### config.mk
export PLATFORM = asap7
export DESIGN_NAME = ifetch_queue_flat
export DESIGN_NICKNAME = d
export VERILOG_FILES = /design/src/rtl/ifetch_queue_if.sv /design/src/rtl/ifetch_queue.sv /design/src/flat_wrapper.sv
export SDC_FILE = /design/constraint.sdc
export NUM_CORES = 1
export LEC_CHECK = 0
export ABC_AREA = 1
export BUFFER_PORTS_ARGS = -buffer_cell BUFx2_ASAP7_75t_R
export CORE_MARGIN = 1
export CORE_UTILIZATION = 53
export CORNER = TC
export CTS_BUF_LIST = BUFx2_ASAP7_75t_R
export CTS_CLUSTER_DIAMETER = 30
export CTS_CLUSTER_SIZE = 28
export DETAILED_ROUTE_END_ITERATION = 10
export PLACE_DENSITY = 0.86
export SYNTH_ARGS = -nofsm -noshare
export SYNTH_HDL_FRONTEND = slang
export SYNTH_SLANG_ARGS = --single-unit
### constraint.sdc
# times in ps, capacitances in fF
create_clock -name clk -period 300 [get_ports clk]
set_input_delay 15 -clock clk [delete_from_list [all_inputs] [get_ports clk]]
set_output_delay 15 -clock clk [all_outputs]
set_load 2 [all_outputs]
### src/rtl/ifetch_queue_if.sv
// Instruction-memory request/acknowledge bus between the fetch queue and memory.
// The fetch queue is the master: it raises mem_req with mem_addr and holds both
// until the memory answers with mem_ack and mem_rdata.
interface ifetch_queue_if;
    logic        mem_req;
    logic [31:0] mem_addr;
    logic        mem_ack;
    logic [31:0] mem_rdata;

    modport master (
        output mem_req,
        output mem_addr,
        input  mem_ack,
        input  mem_rdata
    );

    modport slave (
        input  mem_req,
        input  mem_addr,
        output mem_ack,
        output mem_rdata
    );
endinterface

### src/rtl/ifetch_queue.sv
// Instruction-fetch queue feeding the IF/ID register.
// Fetches sequential words over the req/ack bus and buffers up to DEPTH of them,
// each tagged with PC+4. A redirect flushes the buffer. A request that is
// already in flight is still completed on the bus and its data is thrown away.
module ifetch_queue #(
    parameter int          DEPTH    = 4,
    parameter logic [31:0] RESET_PC = 32'h0000_0000
) (
    input  logic                         clk,
    input  logic                         rst,
    ifetch_queue_if.master               mem,
    input  logic                         redirect,
    input  logic [31:0]                  redirect_pc,
    input  logic                         deq,
    output logic                         inst_valid,
    output logic [31:0]                  inst,
    output logic [31:0]                  inst_pc4,
    output logic [$clog2(DEPTH+1)-1:0]   count
);

    localparam int PW = $clog2(DEPTH);
    localparam int CW = $clog2(DEPTH + 1);
    localparam logic [CW-1:0] DEPTH_C  = CW'(DEPTH);
    localparam logic [CW:0]   DEPTH_CX = (CW + 1)'(DEPTH);

    typedef enum logic [1:0] {
        ST_IDLE = 2'd0,
        ST_REQ  = 2'd1,
        ST_DROP = 2'd2
    } state_e;

    state_e         state_r;
    logic [31:0]    fpc_r;          // next fetch address; holds the in-flight address while dropping
    logic [31:0]    fpc_target_r;   // where to resume once the dropped request completes
    logic           req_r;
    logic [PW-1:0]  rd_ptr_r;
    logic [PW-1:0]  wr_ptr_r;
    logic [CW-1:0]  count_r;
    logic [31:0]    word_mem_r [DEPTH];
    logic [31:0]    pc4_mem_r  [DEPTH];

    logic           pop_s;
    logic           push_s;
    logic           full_s;
    logic           room_s;
    logic [CW:0]    next_cnt_s;

    // Queue bookkeeping: pop/push qualification and next-cycle occupancy
    always_comb begin
        inst_valid = (count_r != {CW{1'b0}});
        full_s     = (count_r == DEPTH_C);
        pop_s      = deq & inst_valid & ~redirect;
        push_s     = (state_r == ST_REQ) & mem.mem_ack & ~redirect;
        next_cnt_s = {1'b0, count_r} + {{CW{1'b0}}, push_s} - {{CW{1'b0}}, pop_s};
        room_s     = (next_cnt_s < DEPTH_CX);
    end

    // Fetch control FSM; mem_req is registered together with the state
    always_ff @(posedge clk or negedge rst) begin
        if (!rst) begin
            state_r      <= ST_IDLE;
            fpc_r        <= RESET_PC;
            fpc_target_r <= RESET_PC;
            req_r        <= 1'b0;
        end else begin
            case (state_r)
                ST_IDLE: begin
                    if (redirect) begin
                        fpc_r <= redirect_pc;
                    end else if (!full_s || pop_s) begin
                        state_r <= ST_REQ;
                        req_r   <= 1'b1;
                    end else begin
                        state_r <= ST_IDLE;
                    end
                end
                ST_REQ: begin
                    if (mem.mem_ack) begin
                        if (redirect) begin
                            fpc_r   <= redirect_pc;
                            state_r <= ST_IDLE;
                            req_r   <= 1'b0;
                        end else begin
                            fpc_r <= fpc_r + 32'd4;
                            if (!room_s) begin
                                state_r <= ST_IDLE;
                                req_r   <= 1'b0;
                            end else begin
                                state_r <= ST_REQ;
                            end
                        end
                    end else if (redirect) begin
                        fpc_target_r <= redirect_pc;
                        state_r      <= ST_DROP;
                    end else begin
                        state_r <= ST_REQ;
                    end
                end
                ST_DROP: begin
                    if (mem.mem_ack) begin
                        fpc_r   <= redirect ? redirect_pc : fpc_target_r;
                        state_r <= ST_IDLE;
                        req_r   <= 1'b0;
                    end else if (redirect) begin
                        fpc_target_r <= redirect_pc;
                    end else begin
                        state_r <= ST_DROP;
                    end
                end
                default: begin
                    state_r <= ST_IDLE;
                    req_r   <= 1'b0;
                end
            endcase
        end
    end

    // Pointers and occupancy; a redirect empties the queue by snapping rd to wr
    always_ff @(posedge clk or negedge rst) begin
        if (!rst) begin
            rd_ptr_r <= {PW{1'b0}};
            wr_ptr_r <= {PW{1'b0}};
            count_r  <= {CW{1'b0}};
        end else if (redirect) begin
            rd_ptr_r <= wr_ptr_r;
            count_r  <= {CW{1'b0}};
        end else begin
            if (push_s) begin
                wr_ptr_r <= wr_ptr_r + PW'(1);
            end
            if (pop_s) begin
                rd_ptr_r <= rd_ptr_r + PW'(1);
            end
            count_r <= next_cnt_s[CW-1:0];
        end
    end

    // Entry storage; contents are meaningful only between rd and wr, so no reset
    always_ff @(posedge clk) begin
        if (push_s) begin
            word_mem_r[wr_ptr_r] <= mem.mem_rdata;
            pc4_mem_r[wr_ptr_r]  <= fpc_r + 32'd4;
        end
    end

    assign mem.mem_req  = req_r;
    assign mem.mem_addr = fpc_r;
    assign count        = count_r;
    assign inst         = inst_valid ? word_mem_r[rd_ptr_r] : 32'h0000_0000;
    assign inst_pc4     = inst_valid ? pc4_mem_r[rd_ptr_r]  : 32'h0000_0000;

endmodule

### src/flat_wrapper.sv
// flat-port wrapper written by rule: the top's interface ports become plain ports
module ifetch_queue_flat 
#(
    parameter int          DEPTH    = 4,
    parameter logic [31:0] RESET_PC = 32'h0000_0000
)
  (clk, rst, redirect, redirect_pc, deq, inst_valid, inst, inst_pc4, count, mem_mem_req, mem_mem_addr, mem_mem_ack, mem_mem_rdata);
  ifetch_queue_if mem_i ();
  input  logic clk;
  input  logic rst;
  input  logic redirect;
  input  logic [31:0] redirect_pc;
  input  logic deq;
  output logic inst_valid;
  output logic [31:0] inst;
  output logic [31:0] inst_pc4;
  output logic [$clog2(DEPTH+1)-1:0] count;
  output wire logic [$bits(mem_i.mem_req)-1:0] mem_mem_req;
  output wire logic [$bits(mem_i.mem_addr)-1:0] mem_mem_addr;
  input wire logic [$bits(mem_i.mem_ack)-1:0] mem_mem_ack;
  input wire logic [$bits(mem_i.mem_rdata)-1:0] mem_mem_rdata;
  assign mem_mem_req = mem_i.mem_req;
  assign mem_mem_addr = mem_i.mem_addr;
  assign mem_i.mem_ack = mem_mem_ack;
  assign mem_i.mem_rdata = mem_mem_rdata;
  ifetch_queue #(.DEPTH(DEPTH), .RESET_PC(RESET_PC)) u_core (.clk(clk), .rst(rst), .mem(mem_i), .redirect(redirect), .redirect_pc(redirect_pc), .deq(deq), .inst_valid(inst_valid), .inst(inst), .inst_pc4(inst_pc4), .count(count));
endmodule
==> flow_summary.json, run 1 <==
{
  "timing.setup.critical_path_class": "reg2out",
  "clock_power_share_pct": 5.6,
  "numClockSinks": 330,
  "max-cap-violations": 0,
  "cts_tree": "done",
  "switchingPower_mw": 3.247,
  "number_of_warnings_reported_in_the_yosys_synthesis_log": 1,
  "drt_iter0_drc": 577,
  "htree_levels": 1,
  "synth_largest_type_area_fraction_pct": 30.92,
  "groute.usage.overall_pct": 13.52,
  "outcome": "finished, violations left",
  "num_rows": 78,
  "number_of_register_bits_inferred_by_synthesis": 330,
  "switching_share_pct": 40.02,
  "drt-pass1-iter-count": 4,
  "syn-instance-count": 1814,
  "tightest_pin_transition_ps": 176.4,
  "total_via_count_in_the_routed_design": 20790,
  "max_clock_freq_mhz": 2573,
  "route.detailed.drc": 0,
  "cts.clk_slew.worst_paths_ps": 98,
  "floorplan.core_area_sq_um": 448.1,
  "wire_per_inst_um": 2.771,
  "die_area_sq_um": 544.9,
  "final_antenna_net_count": 0,
  "timing.max_slew.rel_slack_pct": 44.86,
  "first_global_vias": 18210,
  "ys_types": 39,
  "hold_violations": 0,
  "fp.dieH_um": 23.34,
  "seq_area_frac_synth_pct": 42.54,
  "drt_wl_total_mm": 7.360,
  "cp_data_required_time_ps": 285,
  "io_buffers": 169,
  "detailed_placement_wirelength_estimate_mm": 3.476,
  "final_net_count": 2567,
  "power_frac_comb_pct": 57.7,
  "synth_top_cells_by_area": "DFFHQNx1, AO21x1, DFFASRHQNx1, NOR2x1, AOI21x1",
  "synth_area_per_cell_sq_um": 0.1331,
  "worst_path_max_fanout": 19,
  "buffer_type_at_the_clock_tree_root": "BUFx2",
  "clkLatencyLatePin_ps": 117,
  "fin_skew_ps": 18.30,
  "violations_in_the_final_reports": "negative setup slack",
  "post_route_cells_drive_above_1_share_pct": 38.72,
  "placer_congestion": 0.5678,
  "report.power.total_mw": 8.113,
  "p_seq_share_pct": 36.7,
  "tns_ps": -6940,
  "grt_pass1_wl_mm": 9.601,
  "worstSetupEndpointType": "output pin",
  "via_per_inst": 7.828,
  "final_critical_delay_including_setup_and_external_delays_ps": 388.6,
  "fin_crit_sh_pct": 129.5,
  "diodes": 0,
  "io_pins": 170,
  "fillCellCount": 1670,
  "synthToLayoutAreaGrowth_pct": 29.34,
  "worst_path_arrival_ps": 374,
  "total_leakage_power_nw": 273.5,
  "powerDensity_nw_per_um2": 25980,
  "numCtsBuffers": 15,
  "mappedNetlistArea_sq_um": 241.4,
  "initial_core_util_pct": 53.89,
  "grt_setup_unrepaired": "yes",
  "hold_path_class": "in2reg",
  "ir_drop_v": 0.01160,
  "grt_max_degree": 65,
  "timing_max_transition_violations_final": 0,
  "internal-power_mw": 4.866,
  "worst_hold_slack_ps": 8.249,
  "global_route.overflow_total": 0,
  "synth_top_cell_by_area": "DFFHQNx1",
  "bufs_on_longest_clock_path": 3,
  "die_width_um": 23.34,
  "finalWorstSetupSlack_ps": -88.61,
  "finalSetupViolations": 325,
  "startpoint_type": "flip-flop"
}
==> final timing paths <==
kind                                    startpoint                 endpoint  slack, ps  cells past startpoint
max                                u_core.count[1]                  inst[2]        -89                      6
min                                redirect_pc[16]  u_core.mem.mem_addr[16]          8                      8
max reg2reg                      u_core.state_r[1]       u_core.mem.mem_req        -28                     12
min reg2reg                u_core.pc4_mem_r[3][23]  u_core.pc4_mem_r[3][23]         63                      2
max in group asynchronous                      rst       u_core.wr_ptr_r[0]        221                      9
min in group asynchronous                      rst   u_core.fpc_target_r[2]         10                      9
==> registers in the layout, summed over array words and instances (netlist names) <==
register	count
u_core.count	3
u_core.fpc_target_r	32
u_core.mem.mem_addr	32
u_core.mem.mem_req	1
u_core.pc4_mem_r	128
u_core.rd_ptr_r	2
u_core.state_r	2
u_core.word_mem_r	128
u_core.wr_ptr_r	2
==> through the flow <==
stage | cell area (sq um) | util [%] | worst slack (ps) | instances
final | 312.3 | 69.69 | -88.61 | 2656
after global routing | 312.3 | 69.69 | -99.42 | 2656
after CTS | 295.9 | 66.05 | -74.29 | 2589
after detailed placement | 259.9 | 57.99 | -15.10 | 2157
after global placement | 259.9 | 57.99 | -5.421 | 2157
after floorplan | 244.7 | - | -25.10 | 1887
==> layout by cell type, fill, tap and decap left out, drive strengths merged, types with 18 or more instances in the layout <==
cell,n
NAND2,67
AND3,34
AND2,78
DFFASRHQN,74
TIEHI,74
AO21,528
XOR2,18
BUF,753
NOR2,318
INV,65
AOI21,142
DFFHQN,256
==> final cells by class <==
class	instances	area, sq um	share of cell area [%]
inverter	64	3.397	1.088
clock buffer	19	1.385	0.4436
clock inverter	1	0.1021	0.03268
multi-input combinational	1278	126.6	40.54
timing repair buffer	734	70.30	22.51
sequential	330	102.7	32.89
tie	74	3.237	1.037
tap	156	4.549	1.457
==> logic make-up after synthesis <==
| kind of cell | count (synthesis) | synth area share, % |
|---|---|---|
| AO/OA/AOI/OAI | 737 | 29.87 |
| other | 1 | 0.01812 |
| XOR/XNOR | 18 | 1.196 |
| flip-flops | 330 | 42.54 |
| adder cells (fa/ha/maj) | 1 | 0.08454 |
| buffers and inverters | 205 | 6.419 |
| AND/OR/NAND/NOR | 522 | 19.88 |
==> power by group through the flow <==
stage	registers, mW	logic [mW]	clock network (mW)
after detailed placement	2.97	3.85	0
final	2.98	4.68	0.453
after CTS	2.91	4.23	0.444
after global placement	2.95	3.81	0
after floorplan	2.94	3.16	0
after global routing	3.01	4.83	0.478
==> Yosys cell counts (all sizes together) <==
cell type  count
NAND2         67
DFFASRHQN     74
AOI211        15
OAI22          1
NOR2         318
OR3           10
NAND3          8
OR2            2
AOI221         4
TIEHI          1
BUF          141
AOI22         12
OA21          12
FA             1
AND2          78
NOR3           2
AND4           1
OAI21         16
OR4            2
AOI21        142
INV           64
AO21         528
OA22           4
DFFHQN       256
XOR2          18
AND3          34
OA211          3
==> what timing repair did <==
action                                  in CTS  in global routing
setup buffers                               19                 33
cloned                                       9                 36
resized for setup                          109                163
hold buffers                               384                  4
endpoints found under the setup margin     230                326
pin swaps                                   26                 42
hold endpoints to repair                   276                 13
==> critical path, cell delays in order (launching register included) <==
cell and delay, ps:
DFFASRHQNx1 82, NAND2x1 24, NOR2x1 22, BUFx6f 26, BUFx10 32, AOI21x1 26, BUFx3 25
==> metal layers <==
layer  share of wire, %  wire length [um]  GRT usage, %  vias to the layer above
M7                    0                 0             0                        -
M6                    0                 0             0                        0
M1                    -                 -             -                     7366
M3                   53              3873         30.33                     2171
M4                   15              1083         2.761                      288
M5                  3.9               289         1.880                        0
M2                   29              2114         30.28                    10970
Power figures use the tool's default switching activity.
==> run 2, diff against run 1 <==
--- a/config.mk
+++ b/config.mk
@@ -7,7 +7,7 @@
 export LEC_CHECK = 0
 export ABC_AREA = 1
 export BUFFER_PORTS_ARGS = -buffer_cell BUFx2_ASAP7_75t_R
-export CORE_MARGIN = 1
+export CORE_MARGIN = 0.5
 export CORE_UTILIZATION = 53
 export CORNER = TC
 export CTS_BUF_LIST = BUFx2_ASAP7_75t_R
==> run 2 against run 1 <==
Effect of this change: largest cell class unchanged; hold slack improved by 3.4 ps; critical endpoint is now inst_pc4[8]; clock power increased by 2%; worst setup slack improved by 8.9 ps; the flow still finishes with violations (negative setup slack).
==> flow_summary.json, run 2 (same netlist as run 1, synthesis figures left out) <==
{
  "worstSetupEndpointType": "output pin",
  "total_leakage_power_nw": 313.6,
  "cp_data_required_time_ps": 285,
  "die_width_um": 22.34,
  "synthToLayoutAreaGrowth_pct": 38.98,
  "utilization_of_the_core_after_routing_pct": 74.89,
  "post-place-cells": 2166,
  "hold_violations": 0,
  "cp_num_buf_inv": 3,
  "fin_crit_sh_pct": 126.6,
  "max-cap-violations": 0,
  "detailed_placement_wirelength_estimate_mm": 3.456,
  "critical_path.cell_chain": "BUFx6f > BUFx12f > AO21x1 > AO21x1 > AOI21x1 > BUFx3",
  "fin_skew_ps": 16.79,
  "route.layer.m2.wl_mm": 2.242,
  "post_route_cells_drive_above_1_share_pct": 45.53,
  "finalSetupViolations": 257,
  "diodes": 0,
  "final_net_count": 2651,
  "mostFrequentLayoutCell": "BUFx2",
  "worst_path_max_delay_cell": "DFFASRHQNx1",
  "numClockSinks": 330,
  "final_antenna_net_count": 0,
  "io_pins": 170,
  "buffer_type_at_the_clock_tree_root": "BUFx2",
  "wl_m4_mm": 1.175,
  "gr-usage-m2_pct": 36.14,
  "io_buffers": 169,
  "outcome": "finished, violations left",
  "drt_wl_total_mm": 7.963,
  "floorplan.core_area_sq_um": 448.1,
  "bufs_on_longest_clock_path": 3,
  "drt_iter0_drc": 509,
  "violations_in_the_final_reports": "negative setup slack",
  "via_per_inst": 7.964,
  "fillCellCount": 1524,
  "timing_max_transition_violations_final": 0,
  "groute.usage.overall_pct": 16.26,
  "htree_levels": 1,
  "biggestRegsByFlops": "u_core.pc4_mem_r (128), u_core.word_mem_r (128)",
  "crit_path_max_incr_delay_ps": 89,
  "hold_path_class": "in2reg",
  "grt_pass1_wl_mm": 10.45,
  "timing.max_slew.rel_slack_pct": 52.61,
  "path_delay_family": "flip-flops",
  "first_global_vias": 19050,
  "ir_drop_v": 0.01351,
  "route.detailed.drc": 0,
  "startpoint_type": "flip-flop",
  "wl_m3_mm": 4.232,
  "final_critical_delay_including_setup_and_external_delays_ps": 379.8,
  "tns_ps": -5759,
  "groute.layer.m3.usage_pct": 36.22,
  "worst_path_max_fanout": 8,
  "num_rows": 78,
  "critical-path-top-cell-by-count": "AO21x1",
  "cts.clk_slew.worst_paths_ps": 94,
  "tightest_pin_transition_ps": 151.6,
  "max_clock_freq_mhz": 2633,
  "layout.cells.most_common_list": "BUFx2, AO21x1, DFFHQNx1, NOR2x2, NOR2x1",
  "m4_usage_pct": 3.268,
  "numCtsBuffers": 15,
  "wire_per_inst_um": 2.905,
  "report.power.total_mw": 8.724,
  "fp.dieH_um": 22.34,
  "grt.busiest_layer": "M3",
  "placer_congestion": 0.5800,
  "worst_path_arrival_ps": 365,
  "initial_core_util_pct": 53.89,
  "cts_tree": "done",
  "die_area_sq_um": 499.2,
  "grt_setup_unrepaired": "yes",
  "timing.setup.critical_path_class": "reg2out",
  "clkLatencyLatePin_ps": 116,
  "finalWorstSetupSlack_ps": -79.75,
  "fin_cells": 2741,
  "powerDensity_nw_per_um2": 26000,
  "drt-pass1-iter-count": 4,
  "global_route.overflow_total": 0,
  "total_via_count_in_the_routed_design": 21830,
  "grt_max_degree": 65
}
## run 2: through the flow
stage	hold WS [ps]	worst slack (ps)	instance area (sq um)
2_1_floorplan	-6.163	-25.10	244.7
5_1_grt	1.795	-101.0	335.6
3_3_place_gp	41.03	-3.100	260.8
6_report	11.69	-79.75	335.6
3_5_place_dp	40.40	-5.971	260.8
4_1_cts	0.1695	-73.13	310.5
## run 2: timing repair
item	CTS	global route
hold buffers	411	0
setup buffers	31	31
gates resized for setup	216	328
hold endpoints to repair	276	0
endpoints found under the setup margin	347	337
pin swaps	17	48
gates cloned	43	44
## run 2: final timing paths
path                            slack [ps]  depth (start not counted)               startpoint                        to
max in group asynchronous              200                          9                      rst   u_core.fpc_target_r[15]
worst min-delay path                    12                          8        mem_mem_rdata[28]  u_core.word_mem_r[2][28]
worst max register to register         -43                         12          u_core.count[1]        u_core.mem.mem_req
min in group asynchronous               16                          9                      rst   u_core.fpc_target_r[18]
worst max-delay path                   -80                          6       u_core.rd_ptr_r[1]               inst_pc4[8]
worst min register to register          64                          2  u_core.pc4_mem_r[1][18]   u_core.pc4_mem_r[1][18]
## run 2: tightest hold or removal path: stages
cell    delay, ps
BUFx2          15
BUFx2          17
BUFx2          17
BUFx2          17
BUFx2          17
BUFx2          17
BUFx2          20
AO21x1         21
## run 2: area by class of cell
type	count	area, sq um	share of cell area (%)
Tap cell	156	4.549	1.356
Tie cell	74	3.237	0.9646
Timing Repair Buffer	814	84.08	25.06
Clock inverter	1	0.1021	0.03041
Clock buffer	20	1.458	0.4345
Inverter	64	3.630	1.082
Multi-Input combinational cell	1279	135.4	40.34
Sequential cell	330	102.7	30.61
Timing Repair inverter	3	0.4374	0.1303
## run 2: per-layer routing
layer  share of wire, %  vias up
M4                   15      303
M7                    0        -
M2                   28    11620
M1                    -     7535
M6                0.013        0
M3                   53     2365
M5                  3.9        2
## run 2: power breakdown
group          total (mW)  internal [mW]  switching [mW]
Clock               0.463         0.0709           0.392
Combinational        5.18           2.69            2.49
Sequential           3.08           2.46           0.627
==> run 3, diff against run 2 <==
--- a/config.mk
+++ b/config.mk
@@ -14,7 +14,7 @@
 export CTS_CLUSTER_DIAMETER = 30
 export CTS_CLUSTER_SIZE = 28
 export DETAILED_ROUTE_END_ITERATION = 10
-export PLACE_DENSITY = 0.86
+export PLACE_DENSITY = 0.83
 export SYNTH_ARGS = -nofsm -noshare
 export SYNTH_HDL_FRONTEND = slang
 export SYNTH_SLANG_ARGS = --single-unit
==> constraint.sdc (replaced) <==
# times in ps, capacitances in fF
create_clock -name clk -period 390 [get_ports clk]
set_input_delay 19.5 -clock clk [delete_from_list [all_inputs] [get_ports clk]]
set_output_delay 19.5 -clock clk [all_outputs]
set_load 2 [all_outputs]
==> run 3 against run 2 <==
Effect of this change: the flow still finishes with violations (negative setup slack); count of clock-buffer cells in the layout down 1; worst setup slack better by 54 ps; sequential cell count unchanged; critical path depth up 3; design area down 11%; wire length down 21%; first-iteration DRC count down 13%; cell count down 4.2%; sequential share of layout area up 3.8 points; via count down 9.9%; register-to-register slack better by 17 ps.
==> flow_summary.json, run 3 (same netlist as run 1, synthesis figures left out) <==
{
  "initial_core_util_pct": 53.89,
  "clock_power_share_pct": 5.7,
  "powerDensity_nw_per_um2": 20470,
  "ir_drop_v": 0.008116,
  "biggestRegsByFlops": "u_core.pc4_mem_r (128), u_core.word_mem_r (128)",
  "finalWorstSetupSlack_ps": -26.04,
  "bufs_on_longest_clock_path": 3,
  "total_via_count_in_the_routed_design": 19660,
  "buffer_type_at_the_clock_tree_root": "BUFx2",
  "die_area_sq_um": 499.2,
  "startpoint_type": "flip-flop",
  "tightest_pin_transition_ps": 259.8,
  "hold_violations": 0,
  "tns_ps": -167.3,
  "mostFrequentLayoutCell": "BUFx2",
  "worst_path_arrival_ps": 516,
  "outcome": "finished, violations left",
  "grt_max_degree": 129,
  "worstSetupEndpointType": "flip-flop",
  "worst_hold_slack_ps": 7.634,
  "whs_path_depth": 7,
  "final_antenna_net_count": 0,
  "dpl-instance-area_sq_um": 253.6,
  "path_delay_family": "simple AND/OR/NAND/NOR gates",
  "drt_wl_total_mm": 6.314,
  "floorplan.core_area_sq_um": 448.1,
  "max-cap-violations": 0,
  "finish.instance_area_sq_um": 298.4,
  "final_critical_delay_including_setup_and_external_delays_ps": 416.0,
  "drt-pass1-iter-count": 4,
  "wire_per_inst_um": 2.404,
  "hold_path_class": "in2reg",
  "detailed_placement_wirelength_estimate_mm": 3.166,
  "timing_max_transition_violations_final": 0,
  "clkLatencyLatePin_ps": 121,
  "numClockSinks": 330,
  "violations_in_the_final_reports": "negative setup slack",
  "numCtsBuffers": 15,
  "power_frac_comb_pct": 57.1,
  "fin_crit_sh_pct": 106.7,
  "grt_setup_unrepaired": "yes",
  "htree_levels": 1,
  "reg2reg_to": "u_core.word_mem_r[2][11]",
  "diodes": 0,
  "fin_skew_ps": 22.32,
  "timing.setup.critical_path_class": "reg2reg",
  "cts_tree": "done",
  "via_per_inst": 7.486,
  "groute.usage.overall_pct": 13.43,
  "io_buffers": 169,
  "placer_congestion": 0.5793,
  "p_seq_share_pct": 37.3,
  "switchingPower_mw": 2.402,
  "cp_num_buf_inv": 3,
  "worst_r2r_startpoint": "u_core.state_r[1]",
  "min_to": "u_core.word_mem_r[0][0]",
  "post_route_cells_drive_above_1_share_pct": 35.67,
  "utilization_of_the_core_after_routing_pct": 66.60,
  "critical_path.cell_chain": "INVx2 > NOR2x2 > NAND2x2 > NOR2x2 > AND3x1 > BUFx24 > NOR2x1 > AO21x1 > BUFx2",
  "total_leakage_power_nw": 237.8,
  "global_route.overflow_total": 0,
  "layout.cells.most_common_list": "BUFx2, AO21x1, NOR2x1, DFFHQNx1, AOI21x1",
  "worst_hold_startpoint": "mem_mem_rdata[0]",
  "worstRegToRegCells": 9,
  "crit_path_max_incr_delay_ps": 88,
  "finalSetupViolations": 15,
  "max_clock_freq_mhz": 2404,
  "worst-r2r-setup-slack_ps": -26,
  "fp.dieH_um": 22.34,
  "timing.max_slew.rel_slack_pct": 18.81,
  "report.power.total_mw": 6.109,
  "io_pins": 170,
  "route.detailed.drc": 0,
  "first_global_vias": 17590,
  "drt_iter0_drc": 441,
  "internal-power_mw": 3.707,
  "final_net_count": 2537,
  "cp_data_required_time_ps": 490,
  "num_rows": 78,
  "cts.clk_slew.worst_paths_ps": 105,
  "grt_pass1_wl_mm": 8.931,
  "switching_share_pct": 39.31,
  "worst_path_max_delay_cell": "DFFASRHQNx1",
  "critical-path-top-cell-by-count": "NOR2x2",
  "synthToLayoutAreaGrowth_pct": 23.59,
  "worst_path_max_fanout": 98,
  "die_width_um": 22.34
}
==> run 3: cell type report <==
cell class / count / area (sq um)
Clock inverter: 1 / 0.1021
Multi-Input combinational cell: 1278 / 123.3
Tap cell: 156 / 4.549
Clock buffer: 19 / 1.385
Timing Repair Buffer: 703 / 59.82
Fill cell: 1841 / 149.7
Tie cell: 74 / 3.237
Inverter: 64 / 3.222
Sequential cell: 330 / 102.7
Timing Repair inverter: 1 / 0.05832
==> run 3: worst reg2reg max path, stage delays in order, from the launching register on <==
cell and delay, ps:
DFFASRHQNx1 88, INVx2 22, NOR2x2 17, NAND2x2 19, NOR2x2 21, AND3x1 33
BUFx24 41, NOR2x1 113, AO21x1 24, BUFx2 19
==> run 3: what timing repair did <==
item,CTS,global route
pin swaps,8,45
setup endpoints to repair,64,89
cloned,3,19
hold buffers,427,38
setup buffers,8,10
hold endpoints to repair,276,77
==> run 3: worst max-delay path by stage <==
stage	from	to	slack, ps	cells after the start
after floorplan	u_core.state_r[1]	u_core.mem.mem_req	58	13
after global placement	u_core.state_r[1]	u_core.mem.mem_req	42	13
after detailed placement	u_core.state_r[1]	u_core.mem.mem_req	39	13
after CTS	u_core.rd_ptr_r[0]	inst_pc4[28]	1	6
after global routing	u_core.state_r[1]	u_core.word_mem_r[2][11]	-19	9
final	u_core.state_r[1]	u_core.word_mem_r[2][11]	-26	9
==> run 3: per-layer routing <==
metal,global-route usage (%),wire [um],vias up
M7,0,0,-
M6,0,0,0
M5,1.951,121,0
M4,2.202,777,136
M3,29.61,3374,1672
M2,31.16,2040,10540
M1,-,-,7306
==> run 3: power by group through the flow <==
stage	clock (mW)	combinational (mW)	sequential, mW
2_1_floorplan	0	2.43	2.26
3_3_place_gp	0	2.80	2.30
3_5_place_dp	0	2.83	2.31
4_1_cts	0.343	3.13	2.26
5_1_grt	0.368	3.62	2.31
6_report	0.346	3.49	2.28
==> run 3: per-stage QoR <==
stage          worst slack, ps  std cells
2_1_floorplan            58.11       1887
4_1_cts                  1.468       2559
5_1_grt                 -18.58       2626
6_report                -26.04       2626
3_5_place_dp             38.79       2101
3_3_place_gp             42.36       2101
